**src/rtl/wave_gen_multi_if.sv**
```systemverilog
// Control/sample bundle for wave_gen_multi: the driver owns the controls,
// the generator owns the sample and its two strobes.
interface wave_gen_multi_if #(
    parameter int WIDTH   = 12,
    parameter int STEP_W  = 8,
    parameter int PRESC_W = 16
);
    logic               enable;
    logic [1:0]         mode;
    logic [STEP_W-1:0]  step;
    logic [PRESC_W-1:0] period;
    logic [WIDTH-1:0]   sample;
    logic               sample_valid;
    logic               cycle_start;

    modport master (
        output enable, mode, step, period,
        input  sample, sample_valid, cycle_start
    );

    modport slave (
        input  enable, mode, step, period,
        output sample, sample_valid, cycle_start
    );
endinterface

```
**src/rtl/wave_gen_multi.sv**
```systemverilog
// Multi-mode waveform generator: prescaler -> phase accumulator -> shaper.
// Define WAVEGEN_SYNC_UPDATE_EN to latch mode/step only on waveform wraps.
module wave_gen_multi #(
    parameter int WIDTH   = 12,
    parameter int STEP_W  = 8,
    parameter int PRESC_W = 16
) (
    input  logic            qzt_clk,
    input  logic            reset,
    wave_gen_multi_if.slave bus
);
    localparam logic [1:0] MODE_SAW_UP   = 2'b00;
    localparam logic [1:0] MODE_SAW_DOWN = 2'b01;
    localparam logic [1:0] MODE_TRIANGLE = 2'b10;
    localparam logic [1:0] MODE_SQUARE   = 2'b11;

    localparam logic [PRESC_W-1:0] PC_ONE = PRESC_W'(1);

    logic [PRESC_W-1:0] pc_q, pc_d;
    logic [WIDTH-1:0]   acc_q, acc_d;
    logic [WIDTH-1:0]   sample_q, sample_d;
    logic               sample_valid_q;
    logic               cycle_start_q;

    logic [1:0]         mode_act;
    logic [STEP_W-1:0]  step_act;
    logic [WIDTH-1:0]   step_ext;
    logic [WIDTH:0]     acc_sum;
    logic [PRESC_W-1:0] period_m1;
    logic               tick;
    logic               wrap;

    function automatic logic [WIDTH-1:0] shape(input logic [WIDTH-1:0] a,
                                               input logic [1:0]       m);
        logic [WIDTH-1:0] dbl;
        dbl = {a[WIDTH-2:0], 1'b0};
        case (m)
            MODE_SAW_UP:   shape = a;
            MODE_SAW_DOWN: shape = ~a;
            MODE_TRIANGLE: shape = a[WIDTH-1] ? ~dbl : dbl;
            MODE_SQUARE:   shape = {WIDTH{a[WIDTH-1]}};
            default:       shape = a;
        endcase
    endfunction

    // '>=' lets a shortened period take effect without running out the old count.
    assign period_m1 = bus.period - PC_ONE;
    assign tick      = bus.enable && ((bus.period == '0) || (pc_q >= period_m1));

    assign step_ext  = WIDTH'(step_act);
    assign acc_sum   = {1'b0, acc_q} + {1'b0, step_ext};
    assign wrap      = tick && acc_sum[WIDTH];

    always_comb begin
        pc_d     = pc_q;
        acc_d    = acc_q;
        sample_d = sample_q;
        if (tick) begin
            pc_d     = '0;
            acc_d    = acc_sum[WIDTH-1:0];
            sample_d = shape(acc_sum[WIDTH-1:0], mode_act);
        end else if (bus.enable) begin
            pc_d = pc_q + PC_ONE;
        end
    end

`ifdef WAVEGEN_SYNC_UPDATE_EN
    logic [1:0]        mode_sh_q;
    logic [STEP_W-1:0] step_sh_q;

    // A zero step never wraps, so reload every tick to avoid locking at step 0.
    always_ff @(posedge qzt_clk) begin
        if (reset) begin
            mode_sh_q <= bus.mode;
            step_sh_q <= bus.step;
        end else if (tick && (wrap || (step_sh_q == '0))) begin
            mode_sh_q <= bus.mode;
            step_sh_q <= bus.step;
        end
    end

    assign mode_act = mode_sh_q;
    assign step_act = step_sh_q;
`else
    assign mode_act = bus.mode;
    assign step_act = bus.step;
`endif

    always_ff @(posedge qzt_clk) begin
        if (reset) begin
            pc_q           <= '0;
            acc_q          <= '0;
            sample_q       <= '0;
            sample_valid_q <= 1'b0;
            cycle_start_q  <= 1'b0;
        end else begin
            pc_q           <= pc_d;
            acc_q          <= acc_d;
            sample_q       <= sample_d;
            sample_valid_q <= tick;
            cycle_start_q  <= wrap;
        end
    end

    assign bus.sample       = sample_q;
    assign bus.sample_valid = sample_valid_q;
    assign bus.cycle_start  = cycle_start_q;
endmodule

```
**src/flat_wrapper.sv**
```systemverilog
// flat-port wrapper written by rule: the top's interface ports become plain ports
module wave_gen_multi_flat 
#(
    parameter int WIDTH   = 12,
    parameter int STEP_W  = 8,
    parameter int PRESC_W = 16
)
  (qzt_clk, reset, bus_enable, bus_mode, bus_step, bus_period, bus_sample, bus_sample_valid, bus_cycle_start);
  wave_gen_multi_if #(.WIDTH(WIDTH), .STEP_W(STEP_W), .PRESC_W(PRESC_W)) bus_i ();
  input  logic qzt_clk;
  input  logic reset;
  input wire logic [$bits(bus_i.enable)-1:0] bus_enable;
  input wire logic [$bits(bus_i.mode)-1:0] bus_mode;
  input wire logic [$bits(bus_i.step)-1:0] bus_step;
  input wire logic [$bits(bus_i.period)-1:0] bus_period;
  output wire logic [$bits(bus_i.sample)-1:0] bus_sample;
  output wire logic [$bits(bus_i.sample_valid)-1:0] bus_sample_valid;
  output wire logic [$bits(bus_i.cycle_start)-1:0] bus_cycle_start;
  assign bus_i.enable = bus_enable;
  assign bus_i.mode = bus_mode;
  assign bus_i.step = bus_step;
  assign bus_i.period = bus_period;
  assign bus_sample = bus_i.sample;
  assign bus_sample_valid = bus_i.sample_valid;
  assign bus_cycle_start = bus_i.cycle_start;
  wave_gen_multi #(.WIDTH(WIDTH), .STEP_W(STEP_W), .PRESC_W(PRESC_W)) u_core (.qzt_clk(qzt_clk), .reset(reset), .bus(bus_i));
endmodule
```
**config.mk**
```make
export PLATFORM = ihp-sg13g2
export DESIGN_NAME = wave_gen_multi_flat
export DESIGN_NICKNAME = d
export VERILOG_FILES = /design/src/rtl/wave_gen_multi_if.sv /design/src/rtl/wave_gen_multi.sv /design/src/flat_wrapper.sv
export SDC_FILE = /design/constraint.sdc
export NUM_CORES = 1
export LEC_CHECK = 0
export ABC_AREA = 1
export BUFFER_PORTS_ARGS = -buffer_cell sg13g2_buf_4
export CAP_MARGIN = 30
export CELL_PAD_IN_SITES_DETAIL_PLACEMENT = 2
export CELL_PAD_IN_SITES_GLOBAL_PLACEMENT = 2
export CORE_MARGIN = 17
export CORE_UTILIZATION = 30
export DETAILED_ROUTE_END_ITERATION = 10
export PLACE_DENSITY_LB_ADDON = 0.3
export SKIP_CTS_REPAIR_TIMING = 1
export SLEW_MARGIN = 20
export SYNTH_ARGS = -nofsm -noshare
export SYNTH_HDL_FRONTEND = slang
export SYNTH_SLANG_ARGS = --single-unit
```
**constraint.sdc**
```tcl
create_clock -name qzt_clk -period 1.9 [get_ports qzt_clk]
set_input_delay 0.095 -clock qzt_clk [delete_from_list [all_inputs] [get_ports qzt_clk]]
set_output_delay 0.095 -clock qzt_clk [all_outputs]
set_load 0.05 [all_outputs]
```
==> impl_metrics.toml, run 1 <==
[yosys]
synth_area_leader_cell = "dfrbpq_1"
yosys_warnings = 1
yosysUniqueCellTypes = 26
syn_avg_cell_area_um2 = 12.4
syn_inst = 461
syn_area_mm2 = 0.00572
synth_top_area_share_pct = 36.0
synth.area.top_cells = "dfrbpq_1 (36%), nand2_1 (16%), nand3_1 (7.3%), nor2_1 (7.1%), nand2_2 (5.9%)"
yosysSeqAreaShare_pct = 36.0
ys_seq_elements = 42

[setup_path]
crit_path_max_fanout = 8
crit_chain = "buf_16, nor2_2, nand4_1, nor3_2, nand4_1, nor3_2, nand3_1, buf_1, nand2_1, inv_1, a21oi_1, nand2_1, nand2_2, nand2_2, nand2_2, buf_4, nand2_2, buf_8, nor3_1"
r2r-start = "u_core.acc_q[1]"
regToRegEndpoint = "u_core.bus.sample[5]"
worstPathArrival_ns = 1.95
path_common_cell = "nand2_2"
cp-start-kind = "primary input"
cp-end-kind = "register"
max_stage_delay_ns = 0.19
critPathSlowestCell = "nand4_1"
rr_worst_depth = 20
regToRegSetupSlack_ns = 0.06
crit_type = "primary input to register"
worstPathRequired_ns = 2.00

[grt]
overflow = 0
grt_pass1_wl_um = 21200
first_global_vias = 3407
antenna_found_initial = 0
track_usage_pct = 6.22
grt_max_degree = 9

[floorplanning]
fp.dieArea_mm2 = 0.0296
die_w_um = 172
n_tap_cell = 0
core-area_mm2 = 0.0187
start_util_pct = 30.5
die-height_um = 172
num_io_pins = 43
rows = 36

[layout]
antenna_cells = 0
syn2layout_area_growth_pct = 32.8
final_common_cell = "nand2_1"
fin_nets = 645
fillers = 1367
final_cell_mix = "nand2_1 (97), nand2_2 (62), buf_4 (53)"
drive_above_1_share_pct = 27.1
fin_cells = 620

[sta]
tightest_slew_ns = 0.338
final-hold-violation-count = 0
fin_crit_sh_pct = 97.5
setup_viol = 0
slew_viol_final = 0
grt_setup_unrepaired = "yes"
fin_crit_ns = 1.85
drv_fanout = 0
fin_setup_tns_ns = 0
skew_ns = 0.00476
fmax_mhz = 540
slew_headroom_pct = 86.5

[clock_network]
cts_tree = "done"
cts.reportedPaths.clkPinSlew_ns = 0.05
clk_latency_ns = 0.24
cts.sinks = 42
htree_levels = 3
cts_buffers = 9
cts.root.buffer_cell = "buf_4"
clk_path_buf_depth = 2

[drt]
wirelength_metal2_um = 8310
drtAntennaViolNets = 0
routedWlPerCell_um = 21.5
drtPass1Iterations = 4
drtIter0Drc = 146
drc_errors = 0
vias = 3119
route.metal4.wl_um = 49
vias_per_cell = 5.03
wl_um = 13300
wl_metal3_um = 4940

[worst_hold_path]
holdCritStartpoint = "bus_enable"
whs_path_depth = 3
hold_path_end = "u_core.pc_q[0]"
hold_class = "primary input to register"

[placed_design]
dpl.hpwl_um = 10700
io_buffers = 42
dp_cells = 586
gp_congestion = 0.468

[power]
p_leak_nw = 714
powerDensity_mw_per_mm2 = 234
vdd_drop_max_uv = 4170

[flow_run]
drv_cap = 0

[status]
status = "complete, no violations"
[synthesized netlist by cell type]
cell      instances
nand2_1         128
nor2_1           56
inv_1            46
nand3_1          46
dfrbpq_1         42
nand2_2          31
a21oi_1          18
nand2b_1         11
nor3_2           11
nor3_1           10
o21ai_1          10
xor2_1            9
nand4_1           8
xnor2_1           8
buf_1             6
nor2b_1           4
buf_8             3
nor2_2            3
buf_16            2
buf_2             2
or2_1             2
a21o_1            1
a22oi_1           1
and2_1            1
nor2b_2           1
tiehi             1
[stage by stage]
step           area, um^2  setup WS, ns  power (mW)  util, %  hold WS (ns)
6_report             7600        0.0482        1.77     40.5        0.0856
5_1_grt              7600        -0.138        1.85     40.5        0.0602
4_1_cts              7050        -0.122        1.78     37.6      -0.00770
3_5_place_dp         6890        -0.370        1.37     36.7         0.257
3_3_place_gp         6880       -0.0371        1.37     36.7         0.252
2_1_floorplan        6020        0.0176        1.30        -         0.154
[power by group]
group	internal (mW)	total, mW	switching, mW
clock	0.184	0.405	0.221
sequential	1.20	1.20	0.00137
combinational	0.0744	0.173	0.0990
[layout make-up]
type	count	area [um^2]	area share, %
inverter	46	252	3.32
clock inverter	6	32.7	0.430
clock buffer	9	131	1.72
multi-input combinational	359	3350	44.1
sequential	42	2060	27.1
tie	42	305	4.01
timing repair buffer	116	1470	19.3
[logic make-up after synthesis]
kind of cell	Yosys count	share of synthesized area, %
AOI/OAI and AO/OA	30	4.85
xor gates and xnor gates	17	4.31
buffers and inverters	59	8.28
DFF	42	36.0
other	1	0.127
and+or+nand+nor	312	46.4
[sequential cells by signal, indices dropped and copies added (netlist names)]
signal and cells:
u_core.bus.sample 12, u_core.bus.cycle_start 1, u_core.acc_q 12, u_core.bus.sample_valid 1, u_core.pc_q 16
[layer usage]
layer / part of all wire [%] / up-vias / global-route usage (%)
Metal5: 0 / - / 0
Metal4: 0.37 / 0 / 0
Metal3: 37 / 6 / 8.66
Metal2: 62 / 1351 / 17.2
Metal1: - / 1762 / -
[worst max path at each step]
stage	startpoint	endpoint	slack [ns]
final	bus_period[1]	u_core.pc_q[6]	0.05
after global routing	bus_period[2]	u_core.acc_q[11]	-0.14
after CTS	bus_period[0]	u_core.acc_q[10]	-0.12
after detailed placement	bus_period[0]	u_core.acc_q[10]	-0.37
after global placement	bus_period[0]	u_core.acc_q[5]	-0.04
after floorplan	bus_period[0]	u_core.acc_q[9]	0.02
[worst max-delay path: cells and delay by family]
kind	cells	cell delay, ns
and+or+nand+nor	13	1.36
buffers and inverters	5	0.43
AOI/OAI and AO/OA	1	0.07
No activity file was read; power rests on OpenSTA's default activity.
==> run 2: changes to the inputs <==
CELL_PAD_IN_SITES_DETAIL_PLACEMENT = 1   (was 2)
==> impl_metrics.toml, run 2 (synthesis gave the netlist of run 1 again) <==
[power]
comb_power_share_pct = 9.8
powerDensity_mw_per_mm2 = 234
total_power_mw = 1.78
pwr-share-clk_pct = 23.0
p_switching_mw = 0.323
p_seq_share_pct = 67.2
p_leak_nw = 673
vdd_drop_max_uv = 6140
p_int_mw = 1.46
sw_frac_of_total_pct = 18.2

[worst_hold_path]
hold_class = "primary input to register"

[layout]
fin_area_mm2 = 0.00761
postLayoutCoreUtil_pct = 40.6
final_cell_mix = "nand2_1 (97), nand2_2 (62), buf_4 (51)"
final_common_cell = "nand2_1"
largest-register = "u_core.pc_q"
fin_cells = 620
fin_nets = 645
syn2layout_area_growth_pct = 33.1
antenna_cells = 0
largest_reg_flops = 16
drive_above_1_share_pct = 27.7

[drt]
vias_per_cell = 5.00
drtAntennaViolNets = 0
routedWlPerCell_um = 19.9
vias = 3103
drtIter0Drc = 138
drtPass1Iterations = 4
drc_errors = 0
wl_um = 12300

[grt]
track_usage_pct = 5.78
first_global_vias = 3260
antenna_found_initial = 0
grt_pass1_wl_um = 19800
grt_max_degree = 9
overflow = 0

[floorplanning]
num_io_pins = 43
rows = 36
fp.dieArea_mm2 = 0.0296
die_w_um = 172
die-height_um = 172
n_tap_cell = 0
start_util_pct = 30.5
core-area_mm2 = 0.0187

[placed_design]
pre_cts_ws_ns = -0.379
dp_cells = 586
io_buffers = 42
gp_congestion = 0.468
dpl.hpwl_um = 9980
place_area_mm2 = 0.00689

[clock_network]
htree_levels = 3
cts_buffers = 9
cts.root.buffer_cell = "buf_4"
cts.reportedPaths.clkPinSlew_ns = 0.05
cts.sinks = 42
clk_latency_ns = 0.24
clk_path_buf_depth = 2
cts_tree = "done"

[sta]
grt_setup_unrepaired = "yes"
drv_fanout = 0
post-route-worst-setup-slack_ns = 0.00860
slew_headroom_pct = 88.6
tightest_slew_ns = 0.285
fin_crit_ns = 1.89
fin_crit_sh_pct = 99.5
final-hold-violation-count = 0
fmax_mhz = 529
skew_ns = 0.0103
setup_viol = 0
slew_viol_final = 0

[flow_run]
drv_cap = 0

[setup_path]
cp-end-kind = "register"
worstPathArrival_ns = 2.01
crit_path_max_fanout = 7
regToRegSetupSlack_ns = 0.07
crit_type = "primary input to register"
cp-start-kind = "primary input"
worstPathRequired_ns = 2.02

[status]
status = "complete, no violations"
[run 2: layout make-up]
type	count	area, um^2
Clock buffer	9	131
Clock inverter	6	32.7
Fill cell	1426	11100
Inverter	46	256
Multi-Input combinational cell	359	3360
Sequential cell	42	2060
Tie cell	42	305
Timing Repair Buffer	116	1470
[run 2: worst max-delay path: stages]
cell,delay [ns]
buf_16,0.06
nor2_2,0.06
nand4_1,0.14
nor3_2,0.13
nand4_1,0.19
nor3_2,0.17
nand3_1,0.17
buf_2,0.12
nand2_2,0.04
nand2_2,0.05
nand2_2,0.03
nand3_1,0.10
nor2_2,0.08
nand2_2,0.05
nand2_2,0.04
nand2_2,0.08
nor2b_2,0.11
buf_2,0.12
buf_8,0.09
nand2_2,0.06
nand2_2,0.03
[run 2: path summary, 6_finish.rpt]
check | startpoint | endpoint | cells past startpoint
setup reg to reg | u_core.acc_q[1] | u_core.bus.sample[5] | 18
hold reg to reg | u_core.bus.sample[5] | u_core.bus.sample[5] | 2
hold / removal | bus_enable | u_core.pc_q[0] | 3
setup / recovery | bus_period[0] | u_core.bus.sample[1] | 21
[run 2: power by group through the flow]
stage	Combinational, mW	Clock, mW	Sequential [mW]
finish	0.174	0.409	1.20
global route	0.196	0.473	1.19
CTS	0.161	0.430	1.20
detailed placement	0.160	0	1.21
global placement	0.156	0	1.21
floorplan	0.0920	0	1.21
[run 2: through the flow]
step | hold WS, ns | TNS (ns)
final | 0.0861 | 0
after CTS | 0.00202 | -1.17
after detailed placement | 0.256 | -7.93
after global routing | 0.0722 | -4.42
after floorplan | 0.154 | 0
after global placement | 0.252 | -0.555
[run 2: layer usage]
metal | part of all wire, % | routed length (um) | global-route usage [%] | vias to the layer above
Metal1 | - | - | - | 1763
Metal2 | 61 | 7480 | 15.8 | 1307
Metal5 | 0 | 0 | 0 | -
Metal3 | 38 | 4690 | 8.16 | 31
Metal4 | 1.2 | 153 | 0 | 2
==> run 3: changes to the inputs <==
CORE_UTILIZATION = 32   (was 30)
==> impl_metrics.toml, run 3 (synthesis gave the netlist of run 1 again) <==
[drt]
drtIter0Drc = 107
vias = 3156
drtAntennaViolNets = 0
drtPass1Iterations = 4
wl_metal3_um = 4520
wl_um = 11900
vias_per_cell = 5.10
wirelength_metal2_um = 7250
route.metal4.wl_um = 141
drc_errors = 0
routedWlPerCell_um = 19.3

[layout]
largest_reg_flops = 16
fin_nets = 644
largest-register = "u_core.pc_q"
antenna_cells = 0
final_cell_mix = "nand2_1 (94), nand2_2 (65), buf_4 (52)"
syn2layout_area_growth_pct = 33.3
fin_cells = 619
final_common_cell = "nand2_1"
drive_above_1_share_pct = 27.6

[power]
vdd_drop_max_uv = 4350
total_power_mw = 1.78
p_leak_nw = 568
powerDensity_mw_per_mm2 = 233

[floorplanning]
rows = 34
core-area_mm2 = 0.0171
die-height_um = 168
fp.dieArea_mm2 = 0.0281
n_tap_cell = 0
die_w_um = 168
start_util_pct = 33.5
num_io_pins = 43

[sta]
slew_headroom_pct = 88.1
fin_crit_sh_pct = 96.2
fmax_mhz = 547
drv_fanout = 0
skew_ns = 0.00744
grt_setup_unrepaired = "yes"
setup_viol = 0
final-hold-violation-count = 0
fin_hold_ws_ns = 0.0937
fin_setup_tns_ns = 0
fin_crit_ns = 1.83
tightest_slew_ns = 0.298
slew_viol_final = 0

[grt]
track_usage_pct = 5.88
antenna_found_initial = 0
grt_max_degree = 9
grt_pass1_wl_um = 19500
overflow = 0
first_global_vias = 3327

[setup_path]
worstPathRequired_ns = 2.01
worstPathArrival_ns = 1.93
cp-end-kind = "register"
crit_chain = "buf_16, nor2_2, nand4_1, buf_2, nor3_2, nand4_1, nor3_2, nand3_1, nor2_1, nand2_2, nand2_2, nand2_2, nand2_2, nor2_2, nand2_2, nand2_2, nand2_2, buf_8, nand2_2, buf_8, nor3_2"
cp_top_family = "simple AND/OR/NAND/NOR gates"
cp-start-kind = "primary input"
rr_worst_depth = 20
max_stage_delay_ns = 0.20
crit_type = "primary input to register"
path_common_cell = "nand2_2"
r2r-start = "u_core.acc_q[0]"
regToRegEndpoint = "u_core.bus.sample[8]"
regToRegSetupSlack_ns = 0.09
critPathSlowestCell = "nand3_1"
cp.depth = 21
critPathBufInv = 4
crit_path_max_fanout = 8

[flow_run]
drv_cap = 0

[placed_design]
gp_congestion = 0.468
dpl.hpwl_um = 9660
dp_cells = 589
io_buffers = 42

[status]
status = "complete, no violations"

[clock_network]
cts.reportedPaths.clkPinSlew_ns = 0.04
clk_latency_ns = 0.23
cts.sinks = 42
htree_levels = 3
cts_tree = "done"
cts.root.buffer_cell = "buf_4"
clk_path_buf_depth = 2
cts_buffers = 9

[worst_hold_path]
holdCritStartpoint = "bus_enable"
whs_path_depth = 3
hold_class = "primary input to register"
hold_path_end = "u_core.pc_q[0]"
-- run 3: changes by cell type in the layout (fill, tap and decap cells not counted) --
| cell | previous run | this run |
|---|---|---|
| buf_2 | 12 | 7 |
| buf_1 | 47 | 50 |
| nand2_1 | 97 | 94 |
| nand2_2 | 62 | 65 |
| inv_1 | 49 | 51 |
| inv_2 | 3 | 1 |
| nor3_1 | 6 | 4 |
| nor3_2 | 15 | 17 |
| buf_4 | 51 | 52 |
-- run 3: cell type report --
cell class                      instances  area, um^2
Fill cell                            1301        9460
Multi-Input combinational cell        359        3380
Sequential cell                        42        2060
Inverter                               46         252
Tie cell                               42         305
Timing Repair Buffer                  115        1460
Clock inverter                          6        32.7
Clock buffer                            9         131
-- run 3: per-layer routing --
metal   up-vias  share of wire (%)  track usage, %
Metal4        0                1.2               0
Metal2     1364                 61            16.1
Metal3       28                 38            8.35
Metal1     1764                  -               -
Metal5        -                  0               0
-- run 3: how the worst max path moves through the flow --
| stage | startpoint | end | slack [ns] |
|---|---|---|---|
| after floorplan | bus_period[0] | u_core.acc_q[9] | 0.02 |
| after global placement | bus_period[0] | u_core.bus.sample[11] | -0.14 |
| after detailed placement | bus_period[4] | u_core.pc_q[10] | -0.21 |
| after CTS | u_core.acc_q[0] | u_core.bus.sample[5] | -0.06 |
| after global routing | bus_period[0] | u_core.pc_q[3] | -0.11 |
| final | bus_period[0] | u_core.pc_q[0] | 0.07 |
-- run 3: metrics by stage --
stage / area, um^2 / setup slack [ns] / util [%]
final: 7630 / 0.0727 / 44.6
after global routing: 7630 / -0.110 / 44.6
after CTS: 7060 / -0.0597 / 41.3
after detailed placement: 6890 / -0.214 / 40.3
after global placement: 6890 / -0.140 / 40.3
after floorplan: 6020 / 0.0176 / -
-- run 3: tightest hold or removal path, cell delays in order --
cell and delay (ns):
buf_4 0.07, nor2_1 0.08, nor3_2 0.05
-- run 3: report_power, final --
group	internal, mW	switching [mW]
registers	1.20	0.00128
clock network	0.184	0.221
logic	0.0778	0.0970
total	1.46	0.319
